[src/rtl/bus_slave_if_pkg.sv]
// bus_slave_if_pkg: shared bus encodings, widths and slave FSM states
package bus_slave_if_pkg;
  localparam int WORD_ADDR_W = 30;
  localparam int WORD_DATA_W = 32;
  localparam int WAIT_W = 4;
  localparam logic ENABLE_ = 1'b0;
  localparam logic DISABLE_ = 1'b1;
  localparam logic READ = 1'b1;
  localparam logic WRITE = 1'b0;
  typedef enum logic [1:0] {
    BUS_SLAVE_IDLE = 2'd0,
    BUS_SLAVE_WAIT = 2'd1,
    BUS_SLAVE_ACK  = 2'd2
  } state_t;
endpackage

[src/rtl/bus_slave_if.sv]
// bus_slave_if: bus responder with wait states and a 32-bit register bank
module bus_slave_if
  import bus_slave_if_pkg::*;
#(
  parameter int NUM_REGS = 4,
  parameter int IDX_W = 2,
  parameter int WAIT_CYCLES = 1
) (
  input  logic                         clk,
  input  logic                         reset,
  input  logic                         s_cs_,
  input  logic                         s_as_,
  input  logic                         s_rw,
  input  logic [WORD_ADDR_W-1:0]       s_addr,
  input  logic [WORD_DATA_W-1:0]       s_wr_data,
  output logic [WORD_DATA_W-1:0]       s_rd_data,
  output logic                         s_rdy_,
  output logic [NUM_REGS*32-1:0]       regs_o
);
  state_t state, next;
  logic [WAIT_W-1:0] cnt;
  logic [IDX_W-1:0] idx, use_idx;
  logic rw, use_rw, accept, enter_ack;
  logic [WORD_DATA_W-1:0] wd, use_wd;
  logic [31:0] regs [NUM_REGS];
  logic addr_unused;
  assign addr_unused = ^s_addr[WORD_ADDR_W-1:IDX_W];
  // state register
  always_ff @(posedge clk)
    state <= reset ? BUS_SLAVE_IDLE : next;
  // next-state: accept in IDLE, count down in WAIT, ACK lasts one cycle
  always_comb begin
    next = BUS_SLAVE_IDLE;
    if (state == BUS_SLAVE_IDLE)
      next = accept ? (WAIT_CYCLES == 0 ? BUS_SLAVE_ACK : BUS_SLAVE_WAIT) : BUS_SLAVE_IDLE;
    else if (state == BUS_SLAVE_WAIT)
      next = cnt == '0 ? BUS_SLAVE_ACK : BUS_SLAVE_WAIT;
  end
  // request qualification; with zero wait states the live inputs feed the ACK edge
  always_comb begin
    accept = state == BUS_SLAVE_IDLE && s_cs_ == ENABLE_ && s_as_ == ENABLE_;
    enter_ack = next == BUS_SLAVE_ACK;
    use_idx = state == BUS_SLAVE_IDLE ? s_addr[IDX_W-1:0] : idx;
    use_rw = state == BUS_SLAVE_IDLE ? s_rw : rw;
    use_wd = state == BUS_SLAVE_IDLE ? s_wr_data : wd;
  end
  // request latches, wait counter, register bank and registered response
  always_ff @(posedge clk)
    if (reset) begin
      cnt <= '0;
      idx <= '0;
      rw <= 1'b0;
      wd <= '0;
      s_rdy_ <= DISABLE_;
      s_rd_data <= '0;
      for (int i = 0; i < NUM_REGS; i++) regs[i] <= '0;
    end else begin
      if (accept) begin
        idx <= s_addr[IDX_W-1:0];
        rw <= s_rw;
        wd <= s_wr_data;
      end
      cnt <= accept ? WAIT_W'(WAIT_CYCLES > 0 ? WAIT_CYCLES - 1 : 0)
           : (state == BUS_SLAVE_WAIT && cnt != '0) ? cnt - 1'b1 : cnt;
      s_rdy_ <= enter_ack ? ENABLE_ : DISABLE_;
      s_rd_data <= (enter_ack && use_rw == READ) ? regs[use_idx] : '0;
      if (enter_ack && use_rw == WRITE) regs[use_idx] <= use_wd;
    end
  for (genvar g = 0; g < NUM_REGS; g++) begin : g_flat
    assign regs_o[32*g +: 32] = regs[g];
  end
endmodule

[config.mk]
export PLATFORM = asap7
export DESIGN_NAME = bus_slave_if
export DESIGN_NICKNAME = d
export VERILOG_FILES = /design/src/rtl/bus_slave_if_pkg.sv /design/src/rtl/bus_slave_if.sv
export SDC_FILE = /design/constraint.sdc
export NUM_CORES = 1
export LEC_CHECK = 0
export BUFFER_PORTS_ARGS = -buffer_cell BUFx2_ASAP7_75t_R
export CORE_MARGIN = 1.5
export CORE_UTILIZATION = 45
export CORNER = TC
export DETAILED_ROUTE_END_ITERATION = 12
export PLACE_DENSITY = 0.76
export SLEW_MARGIN = 25
export SYNTH_ARGS = -nofsm -noshare
export SYNTH_HDL_FRONTEND = slang
export SYNTH_SLANG_ARGS = --single-unit
[constraint.sdc]
# times in ps, capacitances in fF
create_clock -name clk -period 455 [get_ports clk]
set_input_delay 22.75 -clock clk [delete_from_list [all_inputs] [get_ports clk]]
set_output_delay 22.75 -clock clk [all_outputs]
set_load 5 [all_outputs]
==> impl_metrics.ini, run 1 <==
[synthesis]
synthXorXnorAreaFrac_pct = 0.116
synthAdderAreaFrac_pct = 0
synth_area_sq_um = 138
synth-seq-cells = 202
synth.distinct_cells = 30
syn_inst = 1123
synth_simple_gate_area_share_pct = 19.1
synth_compound_area_share_pct = 27.6
synth_comb_area_leader = compound AO/OA/AOI/OAI gates
syn_area_per_cell_sq_um = 0.123
ys_warn_count = 1
synth_nets = 1190
ys_seq_area_share_pct = 42.6

[clock_network]
clk_pin_slew_worst_paths_ps = 17
clk_path_buf_depth = 3
htreeDepth = 1
cts_resized = 0
cts.sinks = 202
worstSkewPairLatency_ps = 99
cts_buffers = 25
cts_root_buf = BUFx4
cts_tree = built

[critical_path]
required_ps = 538
critical_path_class = reg -> reg
r2r_slack_ps = 91
end_kind = flop
start_kind = flop
critPathMaxFanout = 32
crit_arrival_ps = 448

[floorplanning]
core_area_sq_um = 302
num_rows = 64
die-area_sq_um = 421
initial_utilization_pct = 45.7
ios = 228
die_h_microns = 20.5
fp.dieW_microns = 20.5

[timing]
tns_ps = 0
worst_pin_slew_ps = 226
fin_skew_ps = 8.37
period_share_pct = 80.1
setup_violations = 0
hold_viol = 0
slew_violations = 0
max-slew-margin-rel_pct = 29.5
setup_ws_ps = 90.6
grt_setup_unrepaired = no
max_freq_mhz = 2740
fin_crit_ps = 364

[global_route]
grt_max_degree = 74
track_usage_pct = 9.92
gr-total-overflow = 0
grt_pass1_wl_mm = 5.49
grt_pass1_vias = 9886

[pwr]
p_leak_nw = 167
ir_drop_uv = 2190
power_density_mw_per_mm2 = 6950

[cells_and_area]
diodes = 0
fillers = 1610
areaGrowthSynthToFinish_pct = 19.3
fin_nets = 1454
multi_input_area_sq_um = 64.7
drive_gt1_share_pct = 38.7
seqCellArea_sq_um = 58.9
final_cell_mix = 314 x BUFx2, 202 x DFFHQNx1, 170 x INVx1
final_common_cell = BUFx2

[routing]
vias_per_cell = 7.42
dr.pass1.iters = 3
drt_iter0_markers = 322
routedWlPerCell_microns = 2.36
drc = 0
ant_nets = 0
num_vias = 11400
wl_mm = 3.61

[placement]
pre_cts_slack_ps = 89.1
port_buffers = 199
hpwl_mm = 2.42
gp_congestion = 0.575

[run_status]
outcome = completed

[hold_path]
hp-class = in -> reg

[job]
drv_cap = 0
sequential cells by signal (all words and copies together), names as in the netlist:
| signal | cells |
|---|---|
| s_rd_data | 32 |
| regs | 128 |
| rw | 1 |
| s_rdy_ | 1 |
| cnt | 4 |
| wd | 32 |
| idx | 2 |
| state | 2 |
path summary, 6_finish.rpt:
check,cells after the start,start,end
setup / recovery,5,state[1]$_SDFF_PP0_,regs[0][11]$_SDFFCE_PN0P_
setup reg to reg,5,state[1]$_SDFF_PP0_,regs[0][11]$_SDFFCE_PN0P_
hold / removal,6,s_wr_data[30],regs[0][30]$_SDFFCE_PN0P_
hold reg to reg,2,cnt[3]$_SDFFE_PP0P_,cnt[3]$_SDFFE_PP0P_
cells by family after synthesis:
| logic type | count (synthesis) |
|---|---|
| flip-flops | 202 |
| AND/OR/NAND/NOR | 293 |
| AO/OA/AOI/OAI | 369 |
| buffers and inverters | 258 |
| XOR/XNOR | 1 |
layer usage:
metal | vias to the layer above | global-route usage, % | routed length, microns
M7 | - | 0 | 0
M6 | 0 | 0 | 0
M5 | 0 | 2.52 | 155
M4 | 172 | 2.48 | 423
M3 | 874 | 19.9 | 1700
M2 | 6067 | 23.3 | 1330
M1 | 4261 | - | -
critical path, cell delays in order (launching register included):
cell and delay (ps):
DFFHQNx1 74, NAND2x2 41, OR2x2 46, AOI21x1 33, NAND2x2 98, OA21x2 47
power by group:
group / switching (mW) / total, mW / leakage (nW) / internal (mW)
Combinational: 0.0953 / 0.160 / 115 / 0.0646
Clock: 0.192 / 0.430 / 7.89 / 0.238
Sequential: 0.0105 / 0.557 / 44.5 / 0.546
cells in the mapped netlist:
cell      count  area [sq um]
AND5x1        1         0.117
DFFHQNx1    202          58.9
INVx1       171          7.48
NAND3x1       1         0.160
OR3x1        55          4.81
AND3x4        2         0.408
AO21x2       58          5.92
OR2x2         4         0.350
AND3x1       91          7.96
AO211x2       1         0.233
OA21x2       22          2.25
OAI21x1      52          6.07
AND4x1        5         0.510
AO21x1      137          12.0
AOI221x1      1         0.204
BUFx6f        5         0.729
BUFx3        24          2.10
AND2x2       10         0.875
NAND2x2       5         0.729
OA211x2      68          7.93
AND3x2        1         0.102
NAND2x1      47          4.11
NOR2x1       69          6.04
BUFx2        57          4.16
XOR2x2        1         0.160
BUFx4f        1         0.117
AO221x1       1         0.146
AND2x4        1         0.146
AND4x2        1         0.117
AOI21x1      29          3.38
repair_timing:
item | in CTS | in global routing
setup buffers | 0 | 0
hold endpoints to repair | 164 | 0
hold buffers | 107 | 0
final cells by class:
type	instances	share of cell area, %
flip-flops and latches	202	35.7
repair buffers	324	14.5
inverters	171	4.54
clock inverters	2	0.115
clock buffers	42	3.59
multi-input cells	663	39.2
well taps	128	2.26
stage by stage:
| stage | instances | util [%] | power [mW] | hold WS (ps) | area [sq um] |
|---|---|---|---|---|---|
| 2_1_floorplan | 1123 | - | 0.692 | 42.2 | 138 |
| 3_3_place_gp | 1381 | 49.9 | 0.713 | 58.8 | 151 |
| 3_5_place_dp | 1381 | 49.9 | 0.715 | 59.0 | 151 |
| 4_1_cts | 1532 | 54.5 | 1.15 | 2.51 | 165 |
| 5_1_grt | 1532 | 54.5 | 1.17 | 0.904 | 165 |
| 6_report | 1532 | 54.5 | 1.15 | 5.44 | 165 |
Power figures use the tool's default switching activity.
==> inputs of run 2 (changes only) <==
--- a/config.mk
+++ b/config.mk
@@ -5,6 +5,7 @@
 export SDC_FILE = /design/constraint.sdc
 export NUM_CORES = 1
 export LEC_CHECK = 0
+export ABC_AREA = 1
 export BUFFER_PORTS_ARGS = -buffer_cell BUFx2_ASAP7_75t_R
 export CORE_MARGIN = 1.5
 export CORE_UTILIZATION = 45
==> constraint.sdc (replaced) <==
# times in ps, capacitances in fF
create_clock -name clk -period 350 [get_ports clk]
set_input_delay 17.5 -clock clk [delete_from_list [all_inputs] [get_ports clk]]
set_output_delay 17.5 -clock clk [all_outputs]
set_load 5 [all_outputs]
==> run 2 against run 1 <==
Global-route usage down 0.98 points. Sequential cell count is the same. Total power grew 29%. First-iteration DRC count is 24% lower.
==> impl_metrics.ini, run 2 <==
[cells_and_area]
areaGrowthSynthToFinish_pct = 19.7
final_common_cell = BUFx2
fin_nets = 1464
final_util_pct = 55.1
multi_input_area_sq_um = 70.8
diodes = 0
drive_gt1_share_pct = 35.9
top_regs = regs x128, s_rd_data x32, wd x32
final_cell_mix = 318 x BUFx2, 202 x DFFHQNx1, 177 x NAND2x1
seqCellArea_sq_um = 58.9
regMostFlops = regs
largest_register_ffs = 128
fillers = 1674

[hold_path]
hp-class = in -> reg

[critical_path]
crit_slowest_cell = DFFHQNx1
critical_path_class = reg -> reg
crit_arrival_ps = 411
start_kind = flop
worst-path-buf-inv = 3
critPathMaxFanout = 22
required_ps = 430
end_kind = flop
path_cells = NAND2x2 > INVx3 > AOI21x1 > INVx2 > NOR3x2 > BUFx3 > NAND3x1 > OAI21x1
cpLargestDelayFamily = buffers and inverters
cpPeakStageDelay_ps = 72

[clock_network]
clk_path_buf_depth = 3
cts-hold-fix-buffers = 109
cts_buffers = 25
cts.sinks = 202
postCtsSetupRepairBufs = 0
cts_tree = built
clk_pin_slew_worst_paths_ps = 15
cts_root_buf = BUFx4
worstSkewPairLatency_ps = 94
cts_resized = 0
htreeDepth = 1

[global_route]
grt_pass1_wl_mm = 5.06
gr-total-overflow = 0
grt_pass1_vias = 9471
track_usage_pct = 8.94
grt_max_degree = 81

[synthesis]
synth_area_sq_um = 145
synth_nets = 1172
synth.distinct_cells = 29
synthAdderAreaFrac_pct = 0
yosysTopAreaCell = DFFHQNx1
yosysMostFrequentCell = DFFHQNx1
synth_simple_gate_area_share_pct = 24.6
synth-seq-cells = 202
synth_area_leaders = DFFHQNx1 41%, OAI21x1 11%, NAND2x1 11%, NAND3x1 7.2%, INVx1 5.2%
synth_comb_area_leader = simple AND/OR/NAND/NOR gates
syn_inst = 1105
synth_compound_area_share_pct = 24.4
synth_ff_type = DFFHQNx1
ys_top_cells_by_count = 202 x DFFHQNx1, 177 x NAND2x1, 172 x INVx1
synth_top_area_share_pct = 40.7
ys_warn_count = 1
syn_area_per_cell_sq_um = 0.131
synthXorXnorAreaFrac_pct = 0
synth-async-reset-ratio_pct = 0
ys_seq_area_share_pct = 40.7

[routing]
highest_layer = M5
drt_iter0_markers = 244
route.m4.wl_microns = 290
vias_per_cell = 6.67
dr.pass1.iters = 4
wl_m2_mm = 1.34
m3_length_mm = 1.51
drc = 0
routedWlPerCell_microns = 2.13
ant_nets = 0
num_vias = 10300
wl_mm = 3.27

[timing]
fin_skew_ps = 6.30
grt_setup_unrepaired = no
hold_viol = 0
max_freq_mhz = 3020
setup_violations = 0
holdWs_ps = 4.99
worst_pin_slew_ps = 119
period_share_pct = 94.5
max-slew-margin-rel_pct = 62.7
setup_ws_ps = 19.4
slew_violations = 0
tns_ps = 0
fin_crit_ps = 331

[placement]
gp_congestion = 0.553
port_buffers = 199
pre_cts_slack_ps = 19.9
hpwl_mm = 2.41

[floorplanning]
fp.dieW_microns = 20.9
num_rows = 65
ios = 228
die-area_sq_um = 438
die_h_microns = 20.9
initial_utilization_pct = 46.1
core_area_sq_um = 314

[pwr]
ir_drop_uv = 2820
power_density_mw_per_mm2 = 8580
p_leak_nw = 161

[job]
drv_cap = 0

[run_status]
outcome = completed
run 2: cell types whose count changed in the layout (fill, tap and decap cells not counted), moves of 27 or more:
cell and delta:
NAND2x1 +130, AO21x1 -104, AND3x1 -90, OAI21x1 +84, NAND3x1 +64, AO21x2 -58, OR3x1 -52, OA211x2 -33
OA21x2 +27
run 2: metrics by stage:
stage                     instances  power, mW  area (sq um)
after global placement         1390      0.969           160
after floorplan                1105      0.934           145
after global routing           1538       1.52           173
after detailed placement       1390      0.971           160
final                          1538       1.48           173
after CTS                      1537       1.49           173
run 2: final timing paths:
kind,startpoint,to,slack (ps),cells past startpoint
hold reg to reg,regs[3][22]$_DFFE_PP_,regs[3][22]$_DFFE_PP_,52,1
setup reg to reg,state[1]$_SDFF_PP0_,regs[0][30]$_SDFFCE_PN0P_,19,8
setup / recovery,state[1]$_SDFF_PP0_,regs[0][30]$_SDFFCE_PN0P_,19,8
hold / removal,s_wr_data[5],regs[2][5]$_SDFFCE_PN0P_,5,5
run 2: cells by family (layout without fill, tap and decap cells):
logic type | count (synthesis) | count (layout)
AOI/OAI and AO/OA | 311 | 311
DFF | 202 | 202
buffers and inverters | 249 | 552
and+or+nand+nor | 343 | 343
run 2: cell type report:
| cell class | instances | area share (%) |
|---|---|---|
| clock buffer | 38 | 3.10 |
| timing repair buffer | 338 | 15.2 |
| inverter | 176 | 4.49 |
| multi-input combinational | 654 | 40.9 |
| tap | 130 | 2.19 |
| sequential | 202 | 34.0 |
run 2: worst register-to-register path: stages (launching register included):
cell	delay, ps
DFFHQNx1	72
NAND2x2	31
INVx3	18
AOI21x1	47
INVx2	29
NOR3x2	20
BUFx3	59
NAND3x1	30
OAI21x1	12
run 2: routing by layer:
layer / up-vias / track usage (%)
M7: - / 0
M6: 0 / 0
M5: 0 / 2.14
M4: 149 / 2.46
M3: 553 / 17.4
M2: 5466 / 21.7
M1: 4094 / -
run 2: where the power goes:
part / internal, mW / switching, mW / leakage, nW
sequential: 0.709 / 0.0115 / 44.5
clock: 0.279 / 0.233 / 6.94
combinational: 0.0947 / 0.157 / 109
==> inputs of run 3 (changes only) <==
==> constraint.sdc (replaced) <==
# times in ps, capacitances in fF
create_clock -name clk -period 370 [get_ports clk]
set_input_delay 18.5 -clock clk [delete_from_list [all_inputs] [get_ports clk]]
set_output_delay 18.5 -clock clk [all_outputs]
set_load 5 [all_outputs]
==> run 3 against run 2 <==
Clock power fell by 5.5%. Die area unchanged. Sequential cell count unchanged. Non-clock buffer count is 4 lower. Critical path type unchanged.
==> impl_metrics.ini, run 3 (synthesis results as in run 2) <==
[run_status]
outcome = completed

[critical_path]
cpLargestDelayFamily = buffers and inverters
start_kind = flop
worst-path-buf-inv = 3
end_kind = flop
ff2ff_path_depth = 8
cp_num_cells = 8
cp_common_cell = INVx3
path_cells = NAND2x2 > INVx3 > AOI21x1 > INVx3 > NOR3x2 > BUFx6f > NAND3x1 > OAI21x1
crit_slowest_cell = DFFHQNx1
critPathMaxFanout = 42
critical_path_class = reg -> reg
crit_arrival_ps = 441
cpPeakStageDelay_ps = 74
required_ps = 459

[cells_and_area]
fin_nets = 1460
top_regs = regs x128, s_rd_data x32, wd x32
final_common_cell = BUFx2
stdcell_count = 1538
finalInstanceArea_sq_um = 172
drive_gt1_share_pct = 35.9
largest_register_ffs = 128
areaGrowthSynthToFinish_pct = 19.1
regMostFlops = regs
final_cell_mix = 322 x BUFx2, 202 x DFFHQNx1, 177 x NAND2x1
fillers = 1675
diodes = 0

[timing]
tns_ps = 0
max_freq_mhz = 2840
hold_viol = 0
slew_violations = 0
period_share_pct = 95.0
fin_crit_ps = 352
worst_pin_slew_ps = 181
fin_skew_ps = 6.68
grt_setup_unrepaired = no
max-slew-margin-rel_pct = 43.5
setup_violations = 0

[pwr]
ir_drop_uv = 2530
p_leak_nw = 159
power_density_mw_per_mm2 = 8130

[placement]
placed_cells = 1387
port_buffers = 199
gp_congestion = 0.551
hpwl_mm = 2.41
placed_area_sq_um = 159

[clock_network]
cts.sinks = 202
cts_root_buf = BUFx4
clk_pin_slew_worst_paths_ps = 15
cts_tree = built
clk_path_buf_depth = 3
worstSkewPairLatency_ps = 96
htreeDepth = 1
cts_buffers = 25
postCtsSetupRepairBufs = 0

[hold_path]
hp-class = in -> reg
hold_depth = 5

[routing]
route.m4.wl_microns = 289
dr.pass1.iters = 4
m3_length_mm = 1.50
wl_mm = 3.27
drc = 0
drt_iter0_markers = 223
routedWlPerCell_microns = 2.12
ant_nets = 0
vias_per_cell = 6.71
num_vias = 10300
wl_m2_mm = 1.35

[floorplanning]
num_rows = 65
die_h_microns = 20.9
ios = 228
die-area_sq_um = 438
initial_utilization_pct = 46.1
core_area_sq_um = 314
fp.dieW_microns = 20.9

[job]
drv_cap = 0

[global_route]
grt_pass1_vias = 9364
grt_max_degree = 81
track_usage_pct = 8.88
grt_pass1_wl_mm = 5.00
gr-total-overflow = 0
-- run 3: worst reg2reg max path, delay by kind of cell, from the launching register on --
| family | cells | stage delay, ps |
|---|---|---|
| AND/OR/NAND/NOR | 3 | 119 |
| buffers and inverters | 3 | 107 |
| AO/OA/AOI/OAI | 2 | 44 |
| flip-flops | 1 | 74 |
-- run 3: stage by stage --
stage / total power [mW] / hold WS (ps) / setup WS [ps] / utilization [%]
floorplan: 0.883 / 37.9 / 62.2 / -
global placement: 0.913 / 51.7 / 23.9 / 50.6
detailed placement: 0.915 / 52.1 / 19.9 / 50.6
CTS: 1.41 / 0.597 / 19.3 / 54.9
global route: 1.44 / 0.381 / 3.43 / 54.9
finish: 1.40 / 4.33 / 18.5 / 54.9
-- run 3: layer usage --
metal | GRT usage [%] | vias up | share of wire [%]
M1 | - | 4091 | -
M2 | 21.5 | 5537 | 41
M3 | 17.2 | 538 | 46
M4 | 2.41 | 154 | 8.8
M5 | 2.12 | 2 | 3.8
M6 | 0 | 0 | 0
M7 | 0 | - | 0
-- run 3: report_power, final --
part           switching [mW]  total [mW]  internal [mW]
clock network           0.223       0.485          0.262
registers              0.0108       0.681          0.670
logic                   0.148       0.235         0.0862
total                   0.383        1.40           1.02
-- run 3: final cells by class --
| cell class | instances | area (sq um) | share of cell area [%] |
|---|---|---|---|
| Clock buffer | 41 | 5.41 | 3.14 |
| Clock inverter | 1 | 0.0729 | 0.0423 |
| Inverter | 176 | 7.79 | 4.52 |
| Multi-Input combinational cell | 654 | 70.8 | 41.1 |
| Sequential cell | 202 | 58.9 | 34.2 |
| Tap cell | 130 | 3.79 | 2.20 |
| Timing Repair Buffer | 334 | 25.5 | 14.8 |
-- run 3: worst paths after layout --
path              slack [ps]             startpoint                   endpoint
hold reg to reg           52  regs[3][25]$_DFFE_PP_      regs[3][25]$_DFFE_PP_
setup / recovery          18    state[0]$_SDFF_PP0_  regs[0][11]$_SDFFCE_PN0P_
setup reg to reg          18    state[0]$_SDFF_PP0_  regs[0][11]$_SDFFCE_PN0P_
hold / removal             4           s_wr_data[7]   regs[0][7]$_SDFFCE_PN0P_
-- run 3: timing repair --
item / 4_1_cts / 5_1_grt
gates resized for setup: 0 / 2
hold buffers: 109 / 0
endpoints found under the hold margin: 143 / 0
setup endpoints to repair: 0 / 6
